File: config.mk
export PLATFORM = ihp-sg13g2
export DESIGN_NAME = input_current_accumulator
export DESIGN_NICKNAME = d
export VERILOG_FILES = /design/src/rtl/snn_pkg.sv /design/src/rtl/weighted_lane_adder.sv /design/src/rtl/input_current_accumulator.sv
export SDC_FILE = /design/constraint.sdc
export NUM_CORES = 1
export LEC_CHECK = 0
export ABC_AREA = 1
export BUFFER_PORTS_ARGS = -buffer_cell sg13g2_buf_2
export CORE_UTILIZATION = 50
export CTS_CLUSTER_DIAMETER = 100
export CTS_CLUSTER_SIZE = 6
export DETAILED_ROUTE_END_ITERATION = 7
export GPL_ROUTABILITY_DRIVEN = 0
export HOLD_SLACK_MARGIN = 0.06
export PLACE_DENSITY = 0.75
export SLEW_MARGIN = 10
export SYNTH_ARGS = -nofsm -noshare
export SYNTH_HDL_FRONTEND = slang
export SYNTH_SLANG_ARGS = --single-unit
File: constraint.sdc
create_clock -name clk -period 1.66 [get_ports clk]
set_input_delay 0.332 -clock clk [delete_from_list [all_inputs] [get_ports clk]]
set_output_delay 0.332 -clock clk [all_outputs]
set_load 0.01 [all_outputs]
File: src/rtl/snn_pkg.sv
// Shared types and helpers for the spiking-neuron datapath blocks.
// Holds the accumulator FSM state encoding, a constant clog2 and a signed clamp.
// Pure package: no logic, no timing.
package snn_pkg;

  localparam int DEF_WW    = 2;
  localparam int DEF_OUT_W = 5;

  typedef enum logic [1:0] {
    IDLE  = 2'd0,
    ACCUM = 2'd1,
    DONE  = 2'd2
  } acc_state_e;

  // Ceiling log2 for elaboration-time sizing; clog2(1) = 0.
  function automatic int clog2(input int v);
    int r;
    r = 0;
    for (int i = 0; i < 31; i++) begin
      if ((1 << i) < v) r = i + 1;
    end
    return r;
  endfunction

  // Clamp a signed value into the range of a w-bit signed number.
  function automatic logic signed [31:0] sat_signed(input logic signed [31:0] v, input int w);
    logic signed [31:0] hi;
    logic signed [31:0] lo;
    hi = (32'sd1 <<< (w - 1)) - 32'sd1;
    lo = -(32'sd1 <<< (w - 1));
    if (v > hi) return hi;
    if (v < lo) return lo;
    return v;
  endfunction

endpackage

File: src/rtl/weighted_lane_adder.sv
// Sums LANES spike-gated signed weights into one ACC_W-bit signed partial sum.
// Latency: combinational, zero cycles.
// Backpressure: none; purely a function of its inputs.
module weighted_lane_adder #(
  parameter int LANES = 2,
  parameter int WW    = 2,
  parameter int ACC_W = 7
) (
  input  logic [LANES-1:0]        lane_spikes,
  input  logic [LANES*WW-1:0]     lane_weights,
  output logic signed [ACC_W-1:0] lane_sum
);

  // Each active lane contributes its sign-extended weight; idle lanes add nothing.
  always_comb begin
    lane_sum = '0;
    for (int i = 0; i < LANES; i++) begin
      if (lane_spikes[i]) begin
        lane_sum = lane_sum + ACC_W'($signed(lane_weights[i*WW +: WW]));
      end
    end
  end

endmodule

File: src/rtl/input_current_accumulator.sv
// Accumulates M spike-gated signed weights, LANES per cycle, into a saturated/wrapped current.
// Latency: out_valid rises NBEATS = ceil(M/LANES) cycles after the accepting edge.
// Backpressure: one vector in flight; result held in DONE until out_ready, in_ready only in IDLE.
module input_current_accumulator
  import snn_pkg::*;
#(
  parameter int M        = 8,
  parameter int WW       = DEF_WW,
  parameter int LANES    = 2,
  parameter int OUT_W    = DEF_OUT_W,
  parameter int SATURATE = 1
) (
  input  logic               clk,
  input  logic               reset,
  input  logic               in_valid,
  output logic               in_ready,
  input  logic [M-1:0]       input_spikes,
  input  logic [M*WW-1:0]    weights,
  output logic               out_valid,
  input  logic               out_ready,
  output logic [OUT_W-1:0]   input_current,
  output logic               overflow
);

  localparam int NBEATS = (M + LANES - 1) / LANES;
  // Captured vectors are padded to a whole number of beats; pad spikes are 0 so they add nothing.
  localparam int PAD_N  = NBEATS * LANES;
  localparam int ACC_W  = WW + clog2(M + 1) + 1;
  localparam int BEAT_W = (clog2(NBEATS) > 0) ? clog2(NBEATS) : 1;
  localparam logic [BEAT_W-1:0] LAST_BEAT = BEAT_W'(NBEATS - 1);
  localparam logic signed [31:0] OUT_MAX = (32'sd1 <<< (OUT_W - 1)) - 32'sd1;
  localparam logic signed [31:0] OUT_MIN = -(32'sd1 <<< (OUT_W - 1));

  acc_state_e               state_q,   state_d;
  logic [BEAT_W-1:0]        beat_q,    beat_d;
  logic signed [ACC_W-1:0]  acc_q,     acc_d;
  logic [PAD_N-1:0]         spikes_q,  spikes_d;
  logic [PAD_N*WW-1:0]      weights_q, weights_d;
  logic [OUT_W-1:0]         cur_q,     cur_d;
  logic                     ovf_q,     ovf_d;

  logic [LANES-1:0]         lane_spk;
  logic [LANES*WW-1:0]      lane_wt;
  logic signed [ACC_W-1:0]  lane_sum;
  logic signed [ACC_W-1:0]  acc_sum;
  logic signed [31:0]       acc_ext;
  logic signed [31:0]       sat_val;
  logic [OUT_W-1:0]         cur_map;
  logic                     ovf_map;

  // Select the current beat's slice of the captured vectors with constant indices.
  always_comb begin
    lane_spk = '0;
    lane_wt  = '0;
    for (int b = 0; b < NBEATS; b++) begin
      if (beat_q == BEAT_W'(b)) begin
        lane_spk = spikes_q[b*LANES +: LANES];
        lane_wt  = weights_q[b*LANES*WW +: LANES*WW];
      end
    end
  end

  weighted_lane_adder #(
    .LANES (LANES),
    .WW    (WW),
    .ACC_W (ACC_W)
  ) u_lane_adder (
    .lane_spikes  (lane_spk),
    .lane_weights (lane_wt),
    .lane_sum     (lane_sum)
  );

  // Running sum and its mapping onto the OUT_W signed output range.
  always_comb begin
    acc_sum = acc_q + lane_sum;
    acc_ext = 32'(acc_sum);
    sat_val = sat_signed(acc_ext, OUT_W);
    ovf_map = (acc_ext > OUT_MAX) || (acc_ext < OUT_MIN);
    cur_map = (SATURATE != 0) ? OUT_W'(sat_val) : OUT_W'(acc_ext);
  end

  // FSM next-state: capture in IDLE, one beat per cycle in ACCUM, hold result in DONE.
  always_comb begin
    state_d   = state_q;
    beat_d    = beat_q;
    acc_d     = acc_q;
    spikes_d  = spikes_q;
    weights_d = weights_q;
    cur_d     = cur_q;
    ovf_d     = ovf_q;
    case (state_q)
      IDLE: begin
        if (in_valid) begin
          spikes_d  = PAD_N'(input_spikes);
          weights_d = (PAD_N*WW)'(weights);
          acc_d     = '0;
          beat_d    = '0;
          state_d   = ACCUM;
        end
      end
      ACCUM: begin
        acc_d  = acc_sum;
        beat_d = beat_q + BEAT_W'(1);
        if (beat_q == LAST_BEAT) begin
          cur_d   = cur_map;
          ovf_d   = ovf_map;
          beat_d  = '0;
          state_d = DONE;
        end
      end
      DONE: begin
        if (out_ready) state_d = IDLE;
      end
      default: state_d = IDLE;
    endcase
  end

  // State registers; reset aborts any vector in flight and clears the result.
  always_ff @(posedge clk) begin
    if (reset) begin
      state_q   <= IDLE;
      beat_q    <= '0;
      acc_q     <= '0;
      spikes_q  <= '0;
      weights_q <= '0;
      cur_q     <= '0;
      ovf_q     <= 1'b0;
    end else begin
      state_q   <= state_d;
      beat_q    <= beat_d;
      acc_q     <= acc_d;
      spikes_q  <= spikes_d;
      weights_q <= weights_d;
      cur_q     <= cur_d;
      ovf_q     <= ovf_d;
    end
  end

  assign in_ready      = (state_q == IDLE);
  assign out_valid     = (state_q == DONE);
  assign input_current = cur_q;
  assign overflow      = ovf_q;

endmodule

==> results.ini, run 1 <==
[outcome]
run_status=complete, but fails checks
violations=setup timing

[critical_path]
worst_ep_arrival_time_ns=2.09
crit_path_end_kind=flop
critPathKind=reg2reg
worstSetupStartpoint=beat_q[0]
cp-endpoint=input_current[3]
worst-path-max-fanout=6
critPathRequiredTime_ns=1.77
cp-start-kind=flop
worstReg2RegStart=beat_q[0]
reg2reg_to=input_current[3]
r2r_setup_slack_ns=-0.32
rr_worst_depth=18

[floorplan]
std_cell_rows=24
initial_utilization=0.516
die_w_um=128
core_um2=8400
nWellTaps=0
die-height_um=128
ios=36
die_area_um2=16400

[logic_synthesis]
synth_compound_area_frac=0.172
synthXorXnorAreaFrac=0.0369
synth_top_area_cell=dfrbpq_1
synth_area_um2=4330
postSynthCellCount=313
yosysSeqAreaShare=0.464
yosys.area_share.simple=0.235
netlist.area_leader.share=0.464
synth_cell_types=24
ys.flop_type=dfrbpq_1
synth_comb_area_leader=simple AND/OR/NAND/NOR gates
muxShareOfSynthArea=0
syn_area_per_cell_um2=13.8
netlist_top_cells_count=60 x nand2_1, 43 x a21oi_1, 43 x inv_1, 41 x dfrbpq_1, 33 x o21ai_1
synth.most_common_cell=nand2_1
synthTopCellsByArea=dfrbpq_1 46%, nand2_1 10%, a21oi_1 9.0%
yosysWarnings=1
ys_ff_latch=41

[clock_network]
numCtsBuffers=9
h-tree-depth=3
clock_sinks=41
path_clk_slew_ns=0.04
cts_buffer_depth=2
cts.hold.buffers_added=0
insertion_delay_ns=0.23
cts-root-buf=buf_4
cts_tree=built

[timing]
rsz0062_at_grt=yes
period_share=1.19
setup_slack_ns=-0.318
hold_viol_final=0
drv_fanout=0
fin_worst_skew_ns=0.00376
final.setup.tns_ns=-2.54
max-slew-margin-rel=0.896
max_freq_ghz=0.506
setup_viol=10
holdWs_ns=0.235
finalCriticalPeriod_ns=1.98
slew_viol_final=0
worst_pin_slew_ns=0.260

[global_route]
gr-total-overflow=0
grt_pass1_wl_um=13800
grt_pass1_vias=2430
grt_antenna_before_repair=0
grt_max_degree=9
grt_usage=0.0755

[cells_and_area]
num-fill-cells=447
antenna_cells=0
drive_gt1_frac=0.217
final_area_um2=5750
final_cells=474
nets=497
areaGrowthSynthToFinish_pct=32.6

[place]
place_inst=455
placed_cell_area_um2=5420
dp_hpwl_um=6740
port_buffers=35

[drt]
detail-route-antenna-nets=0
routed_wl_um=8520
drc_errors=0
post_drt_wl_per_cell_um=18.0
post_drt_via_cell_ratio=5.01
drt-metal2-wl_um=5070
wl_metal3_um=3280
initialDrtViolationCount=99
routed-wl-metal4_um=167
drt_pass1_iterations=4
vias=2375

[power]
switching_share=0.206
p_clk_frac=0.203
comb_power_share=0.154
p_switching_uw=456
p_leak_nw=194
p_seq_frac=0.643
p_per_area_nw_per_um2=386
vdd_drop_max_mv=4.61
internal_power_mw=1.76

[flow_run]
drv_cap=0

[hold_path]
hold_path.class=in2reg

## per-stage QoR
stage / utilization / power (mW) / setup slack (ns)
after floorplan: - / 1.63 / -0.106
after global placement: 0.645 / 1.74 / -0.219
after detailed placement: 0.645 / 1.75 / -0.297
after CTS: 0.675 / 2.21 / -0.270
after global routing: 0.684 / 2.31 / -0.468
final: 0.684 / 2.22 / -0.318
## cell families (layout without fill, tap and decap cells)
kind of cell / Yosys count / in the layout
AND/OR/NAND/NOR: 123 / 123
AO/OA/AOI/OAI: 80 / 80
buffers and inverters: 57 / 178
flip-flops: 41 / 41
XOR/XNOR: 11 / 11
other: 1 / 41
## worst min-delay path by stage
stage / endpoint / start / cells past startpoint / slack, ns
global route: state_q[1] / reset / 2 / 0.21
floorplan: spikes_q[6] / spikes_q[6] / 2 / 0.27
finish: state_q[1] / reset / 2 / 0.23
CTS: state_q[1] / reset / 2 / 0.23
detailed placement: spikes_q[1] / spikes_q[1] / 2 / 0.28
global placement: spikes_q[1] / spikes_q[1] / 2 / 0.28
## power by group through the flow
stage                     Clock, mW  Sequential, mW  Combinational [mW]
after global routing          0.503            1.43               0.381
after detailed placement          0            1.44               0.304
after CTS                     0.463            1.43               0.324
after floorplan                   0            1.43               0.192
final                         0.451            1.43               0.342
after global placement            0            1.44               0.297
## routing by layer
layer,part of all wire,vias to the layer above,track usage
Metal1,-,1313,-
Metal2,0.60,1028,0.206
Metal3,0.38,34,0.108
Metal4,0.020,0,0
Metal5,0,-,0
## worst max-delay path, cell delays in order (launching register included)
cell and delay, ns:
dfrbpq_2 0.23, buf_2 0.11, nand3_1 0.12, nand2_2 0.06, nor2_2 0.04, nor2_2 0.08, xnor2_1 0.11, nand2_2 0.07
nand3_1 0.07, xor2_1 0.12, nor2b_2 0.13, nor2b_2 0.04, nand2_2 0.04, nand3_1 0.15, nand3_1 0.11, nand3_1 0.12
nand2_2 0.09, nand2_1 0.07, a21oi_1 0.08
## state kept, by name (all words and copies together) (netlist names)
| signal | count |
|---|---|
| input_current | 5 |
| state_q | 2 |
| beat_q | 2 |
| overflow | 1 |
| acc_q | 7 |
| weights_q | 16 |
| spikes_q | 8 |
## cell type report
cell class / count / area, µm² / area share
Tie cell: 41 / 298 / 0.0518
Sequential cell: 41 / 2010 / 0.350
Clock inverter: 7 / 38.1 / 0.00663
Multi-Input combinational cell: 214 / 2010 / 0.350
Inverter: 45 / 261 / 0.0455
Timing Repair Buffer: 117 / 992 / 0.173
Clock buffer: 9 / 131 / 0.0227
## cell usage in the layout, fill, tap and decap left out, types with 8 or more instances in the layout
| cell type | count |
|---|---|
| nand3_1 | 20 |
| buf_2 | 40 |
| a21oi_1 | 41 |
| buf_4 | 12 |
| tiehi | 41 |
| buf_1 | 71 |
| nand2_2 | 22 |
| o21ai_1 | 33 |
| nor2_1 | 11 |
| dfrbpq_1 | 39 |
| nand2_1 | 46 |
| xnor2_1 | 8 |
| nor2_2 | 10 |
| inv_1 | 49 |
## timing repair
| action | in CTS | in global routing |
|---|---|---|
| setup buffers | 5 | 1 |
| pin swaps | 18 | 9 |
| cloned | 0 | 0 |
| hold endpoints to repair | 0 | 0 |
| endpoints found under the setup margin | 10 | 12 |
| resized for setup | 15 | 15 |
Note: power is estimated with default switching activity, not from simulation.
==> inputs of run 2 (changes only) <==
--- a/config.mk
+++ b/config.mk
@@ -7,13 +7,15 @@
 export LEC_CHECK = 0
 export ABC_AREA = 1
 export BUFFER_PORTS_ARGS = -buffer_cell sg13g2_buf_2
-export CORE_UTILIZATION = 50
+export CAP_MARGIN = 20
+export CORE_UTILIZATION = 53
+export CTS_BUF_LIST = sg13g2_buf_8
 export CTS_CLUSTER_DIAMETER = 100
 export CTS_CLUSTER_SIZE = 6
 export DETAILED_ROUTE_END_ITERATION = 7
 export GPL_ROUTABILITY_DRIVEN = 0
 export HOLD_SLACK_MARGIN = 0.06
-export PLACE_DENSITY = 0.75
+export PLACE_DENSITY = 0.79
 export SLEW_MARGIN = 10
 export SYNTH_ARGS = -nofsm -noshare
 export SYNTH_HDL_FRONTEND = slang
==> run 2 against run 1 <==
The run still ends with setup timing unresolved. Clock skew down 0.00093 ns. Highest routed layer unchanged. Non-clock buffer count shrank 9. Core utilization grew 5.5 points. Sequential share of layout area shrank 0.11 points. Routed wire length increased by 5.9%. Register-to-register slack lost 0.12 ns. Critical endpoint is now input_current[2]. Total power up 11%. Sequential power is essentially flat.
==> results.ini, run 2 (synthesis results as in run 1) <==
[timing]
final.setup.tns_ns=-3.84
holdWs_ns=0.290
drv_fanout=0
setup_viol=11
setup_slack_ns=-0.442
rsz0062_at_grt=yes
slew_viol_final=0
period_share=1.27
hold_viol_final=0
max_freq_ghz=0.476
worst_pin_slew_ns=0.230
max-slew-margin-rel=0.908
fin_worst_skew_ns=0.00282
finalCriticalPeriod_ns=2.10

[drt]
initialDrtViolationCount=193
routed_wl_um=9020
drc_errors=0
post_drt_via_cell_ratio=5.23
drt_pass1_iterations=4
post_drt_wl_per_cell_um=19.4
detail-route-antenna-nets=0
vias=2431

[clock_network]
clock_sinks=41
cts_buffer_depth=2
cts_tree=built
path_clk_slew_ns=0.03
h-tree-depth=3
insertion_delay_ns=0.17
cts-root-buf=buf_8
cts.hold.buffers_added=0
numCtsBuffers=9

[power]
vdd_drop_max_mv=6.47
p_per_area_nw_per_um2=425
p_leak_nw=164

[critical_path]
cpMostUsedCell=nand2_2
crit_path_end_kind=flop
critPathRequiredTime_ns=1.70
crit_family=simple AND/OR/NAND/NOR gates
critPathMaxStageDelay_ns=0.24
rr_worst_depth=19
crit_chain=nor2_2 > buf_1 > nand2_2 > nand2_2 > nor2_2 > nor2_2 > a21oi_2 > nand2_2 > nand3_1 > xor2_1 > nor2b_2 > nor2b_2 > nand2_2 > nand3_1 > nand3_1 > nand3_1 > nand2_2 > nand2_1 > a21oi_1
reg2reg_to=input_current[2]
critPathKind=reg2reg
r2r_setup_slack_ns=-0.44
worstReg2RegStart=beat_q[0]
worst-path-max-fanout=6
cp-start-kind=flop
crit_buf_inv=1
worstSetupStartpoint=beat_q[0]
slowest_stage=dfrbpq_2
worst_ep_arrival_time_ns=2.14

[global_route]
grt_pass1_wl_um=13900
grt_antenna_before_repair=0
grt_max_degree=9
gr-total-overflow=0
grt_usage=0.0786
grt_pass1_vias=2337

[hold_path]
min_path_cells=2
hold-path-endpoint=weights_q[3]
hold_path.class=reg2reg
min-delay-start=weights_q[3]

[place]
port_buffers=35
place_inst=440
dp_hpwl_um=6570

[floorplan]
initial_utilization=0.555
core_um2=7800
die_w_um=125
nWellTaps=0
ios=36
std_cell_rows=23
die_area_um2=15700
die-height_um=125

[cells_and_area]
regArea_um2=2010
drive_gt1_frac=0.224
largest_register_ffs=16
final_cells=465
largestRegisters=weights_q x16, spikes_q x8, acc_q x7
layout_common_cells=66 x buf_1, 47 x inv_1, 42 x nand2_1
num-fill-cells=367
areaGrowthSynthToFinish_pct=33.0
fin_util=0.739
top_register=weights_q
final_common_cell=buf_1
antenna_cells=0
nets=488
multi_input_area_um2=2030

[outcome]
run_status=complete, but fails checks
violations=setup timing

[flow_run]
drv_cap=0

[run 2: layout make-up]
cell class | instances | share of cell area
Multi-Input combinational cell | 214 | 0.352
Sequential cell | 41 | 0.349
Timing Repair Buffer | 108 | 0.158
Tie cell | 41 | 0.0516
Inverter | 45 | 0.0466
Clock buffer | 9 | 0.0368
Clock inverter | 7 | 0.00661
[run 2: worst register-to-register path: cells and delay by family, from the launching register on]
family	cells	stage delay [ns]
XOR/XNOR	1	0.12
AND/OR/NAND/NOR	15	1.33
AO/OA/AOI/OAI	2	0.16
flip-flops	1	0.24
buffers and inverters	1	0.12
[run 2: repair_timing]
action                     in CTS  in global routing
pin swaps                       5                 20
setup buffers                   2                  9
gates resized for setup         9                 27
setup endpoints to repair      10                 12
[run 2: layer usage]
metal | wire [µm] | global-route usage | vias to the layer above
Metal2 | 5040 | 0.214 | 1068
Metal5 | 0 | 0 | -
Metal3 | 3570 | 0.113 | 67
Metal4 | 406 | 0 | 0
Metal1 | - | - | 1296
[run 2: worst max path at each step]
stage               slack (ns)  cells after the start          endpoint
floorplan                -0.11                     18  input_current[0]
global placement         -0.21                     23  input_current[1]
detailed placement       -0.33                     22  input_current[2]
CTS                      -0.31                     22  input_current[2]
global route             -0.59                     19          overflow
finish                   -0.44                     19  input_current[2]
[run 2: where the power goes]
| group | total (mW) | internal (mW) | switching [mW] |
|---|---|---|---|
| logic | 0.340 | 0.139 | 0.201 |
| registers | 1.43 | 1.41 | 0.0235 |
| clock network | 0.680 | 0.411 | 0.270 |
[run 2: through the flow]
step / instance area (µm²) / setup slack, ns / power [mW]
floorplan: 4630 / -0.106 / 1.63
global placement: 5290 / -0.214 / 1.72
detailed placement: 5290 / -0.333 / 1.73
CTS: 5600 / -0.310 / 2.43
global route: 5760 / -0.594 / 2.55
finish: 5760 / -0.442 / 2.45
==> inputs of run 3 (changes only) <==
--- a/config.mk
+++ b/config.mk
@@ -8,7 +8,7 @@
 export ABC_AREA = 1
 export BUFFER_PORTS_ARGS = -buffer_cell sg13g2_buf_2
 export CAP_MARGIN = 20
-export CORE_UTILIZATION = 53
+export CORE_UTILIZATION = 52
 export CTS_BUF_LIST = sg13g2_buf_8
 export CTS_CLUSTER_DIAMETER = 100
 export CTS_CLUSTER_SIZE = 6
@@ -19,4 +19,5 @@
 export SLEW_MARGIN = 10
 export SYNTH_ARGS = -nofsm -noshare
 export SYNTH_HDL_FRONTEND = slang
+export SYNTH_HIERARCHICAL = 1
 export SYNTH_SLANG_ARGS = --single-unit
==> run 3 against run 2 <==
The flow still finishes with violations (setup timing). Clock-buffer cell count unchanged. Final cell count decreased by 8.8%. Global-route usage decreased by 0.27 points. Hold slack improved by 0.0062 ns. Synthesized cell count decreased by 14%. Final area decreased by 7.4%. Die area decreased by 5.2%. Routed wire length decreased by 12%. Critical path depth increased by 2. Clock skew about the same. Clock power about the same. Area after synthesis decreased by 8.9%.
==> results.ini, run 3 <==
[clock_network]
h-tree-depth=3
cts_buffer_depth=2
cts.hold.buffers_added=0
path_clk_slew_ns=0.03
clock_sinks=41
numCtsBuffers=9
insertion_delay_ns=0.17
cts-root-buf=buf_8
cts_tree=built

[drt]
drt_pass1_iterations=4
post_drt_via_cell_ratio=5.21
initialDrtViolationCount=107
post_drt_wl_per_cell_um=18.7
detail-route-antenna-nets=0
routed_wl_um=7940
drc_errors=0
vias=2207

[logic_synthesis]
synthXorXnorAreaFrac=0.0441
synth_area_um2=3950
yosysWarnings=4
ys.flop_type=dfrbpq_1
synth.most_common_cell=nand2_1
muxShareOfSynthArea=0
synth_compound_area_frac=0.193
synthTopCellsByArea=dfrbpq_1 51%, a21oi_1 9.4%, nand2_1 7.9%
synth_top_area_cell=dfrbpq_1
postSynthCellCount=270
synth_cell_types=18
ys_ff_latch=41
yosysSeqAreaShare=0.509
netlist_top_cells_count=43 x nand2_1, 41 x a21oi_1, 41 x dfrbpq_1, 35 x inv_1, 33 x o21ai_1
netlist.area_leader.share=0.509
syn_area_per_cell_um2=14.6
yosys.area_share.simple=0.178
synth_comb_area_leader=compound AO/OA/AOI/OAI gates

[cells_and_area]
layout_common_cells=73 x buf_1, 41 x inv_1, 41 x tiehi
largestRegisters=weights_q x16, spikes_q x8, acc_q x7
nets=447
areaGrowthSynthToFinish_pct=35.3
multi_input_area_um2=1700
final_area_um2=5340
antenna_cells=0
regArea_um2=2010
drive_gt1_frac=0.186
largest_register_ffs=16
top_register=weights_q
num-fill-cells=346
final_common_cell=buf_1

[timing]
worst_pin_slew_ns=0.360
max_freq_ghz=0.478
rsz0062_at_grt=yes
fin_worst_skew_ns=0.00281
finalCriticalPeriod_ns=2.09
hold_viol_final=0
setup_viol=10
max-slew-margin-rel=0.856
slew_viol_final=0
drv_fanout=0
setup_slack_ns=-0.432
final.setup.tns_ns=-3.44
period_share=1.26

[floorplan]
die-height_um=122
initial_utilization=0.549
die_w_um=122
nWellTaps=0
die_area_um2=14900
core_um2=7190
std_cell_rows=22
ios=36

[critical_path]
worst_ep_arrival_time_ns=2.14
worstSetupStartpoint=beat_q[1]
critPathRequiredTime_ns=1.71
crit_path_end_kind=flop
cp-start-kind=flop
worst-path-max-fanout=6
critPathKind=reg2reg
worstReg2RegStart=beat_q[1]

[global_route]
grt_usage=0.0759
gr-total-overflow=0
grt_pass1_wl_um=12300
grt_max_degree=9
grt_antenna_before_repair=0
grt_pass1_vias=2133

[power]
p_per_area_nw_per_um2=448
vdd_drop_max_mv=6.65
p_leak_nw=144

[place]
placed_cell_area_um2=4910
place_ws_ns=-0.358
port_buffers=35
dp_hpwl_um=5920

[outcome]
violations=setup timing
run_status=complete, but fails checks

[hold_path]
hold_path.class=reg2reg
min-delay-start=spikes_q[5]

[flow_run]
drv_cap=0

[run 3: cell count changes after synthesis, sizes merged, moves of 4 or more]
cell   change
xor2       +6
inv       -10
xnor2      -5
a22oi      +6
nand2     -14
nor2      -12
nand3      -7
nor2b      -4
[run 3: timing repair]
item / in CTS / in global routing
setup buffers: 9 / 15
gates resized for setup: 2 / 8
endpoints found under the setup margin: 10 / 12
pin swaps: 9 / 19
gates cloned: 0 / 0
[run 3: cell families (layout without fill, tap and decap cells)]
family,Yosys count,after routing
other,1,41
DFF,41,41
and+or+nand+nor,85,85
xor gates and xnor gates,12,12
buffers and inverters,49,163
AOI/OAI and AO/OA,82,82
[run 3: worst paths after layout]
check	endpoint	slack, ns	cells after the start
setup reg to reg	input_current[2]	-0.43	21
hold / removal	spikes_q[5]	0.30	2
hold reg to reg	spikes_q[5]	0.30	2
setup / recovery	input_current[2]	-0.43	21
[run 3: worst max-delay path: stages (launching register included)]
cell and delay (ns):
dfrbpq_2 0.21, nor2b_2 0.19, buf_1 0.11, a22oi_1 0.05, nand3_1 0.07, nand2_2 0.08, nor2b_2 0.06, nor2_2 0.04
nand2_2 0.04, nand3_1 0.11, buf_2 0.14, buf_1 0.09, xor2_1 0.15, nand2_2 0.09, nand2_2 0.04, nand2_2 0.09
nand2_2 0.05, nand2_2 0.06, nand3_1 0.06, buf_4 0.12, nand2_1 0.05, a21oi_1 0.07
[run 3: area by class of cell]
cell class / instances / area share
inverter: 35 / 0.0360
timing repair buffer: 112 / 0.166
tie: 41 / 0.0557
clock inverter: 7 / 0.00714
clock buffer: 9 / 0.0398
multi-input combinational: 179 / 0.318
sequential: 41 / 0.377
[run 3: routing by layer]
| layer | GRT usage | part of all wire | wire, µm |
|---|---|---|---|
| Metal2 | 0.203 | 0.57 | 4500 |
| Metal3 | 0.110 | 0.40 | 3150 |
| Metal4 | 0.00128 | 0.037 | 290 |
| Metal5 | 0 | 0 | 0 |
[run 3: per-stage QoR]
step	util	power, mW	cells	hold slack, ns
finish	0.743	2.39	424	0.296
global route	0.743	2.48	424	0.314
CTS	0.726	2.39	411	0.294
detailed placement	0.684	1.70	389	0.286
global placement	0.684	1.69	389	0.281
floorplan	-	1.59	310	0.266
[run 3: power breakdown]
part | internal (mW) | switching [mW]
logic | 0.119 | 0.161
registers | 1.41 | 0.0232
clock network | 0.411 | 0.268
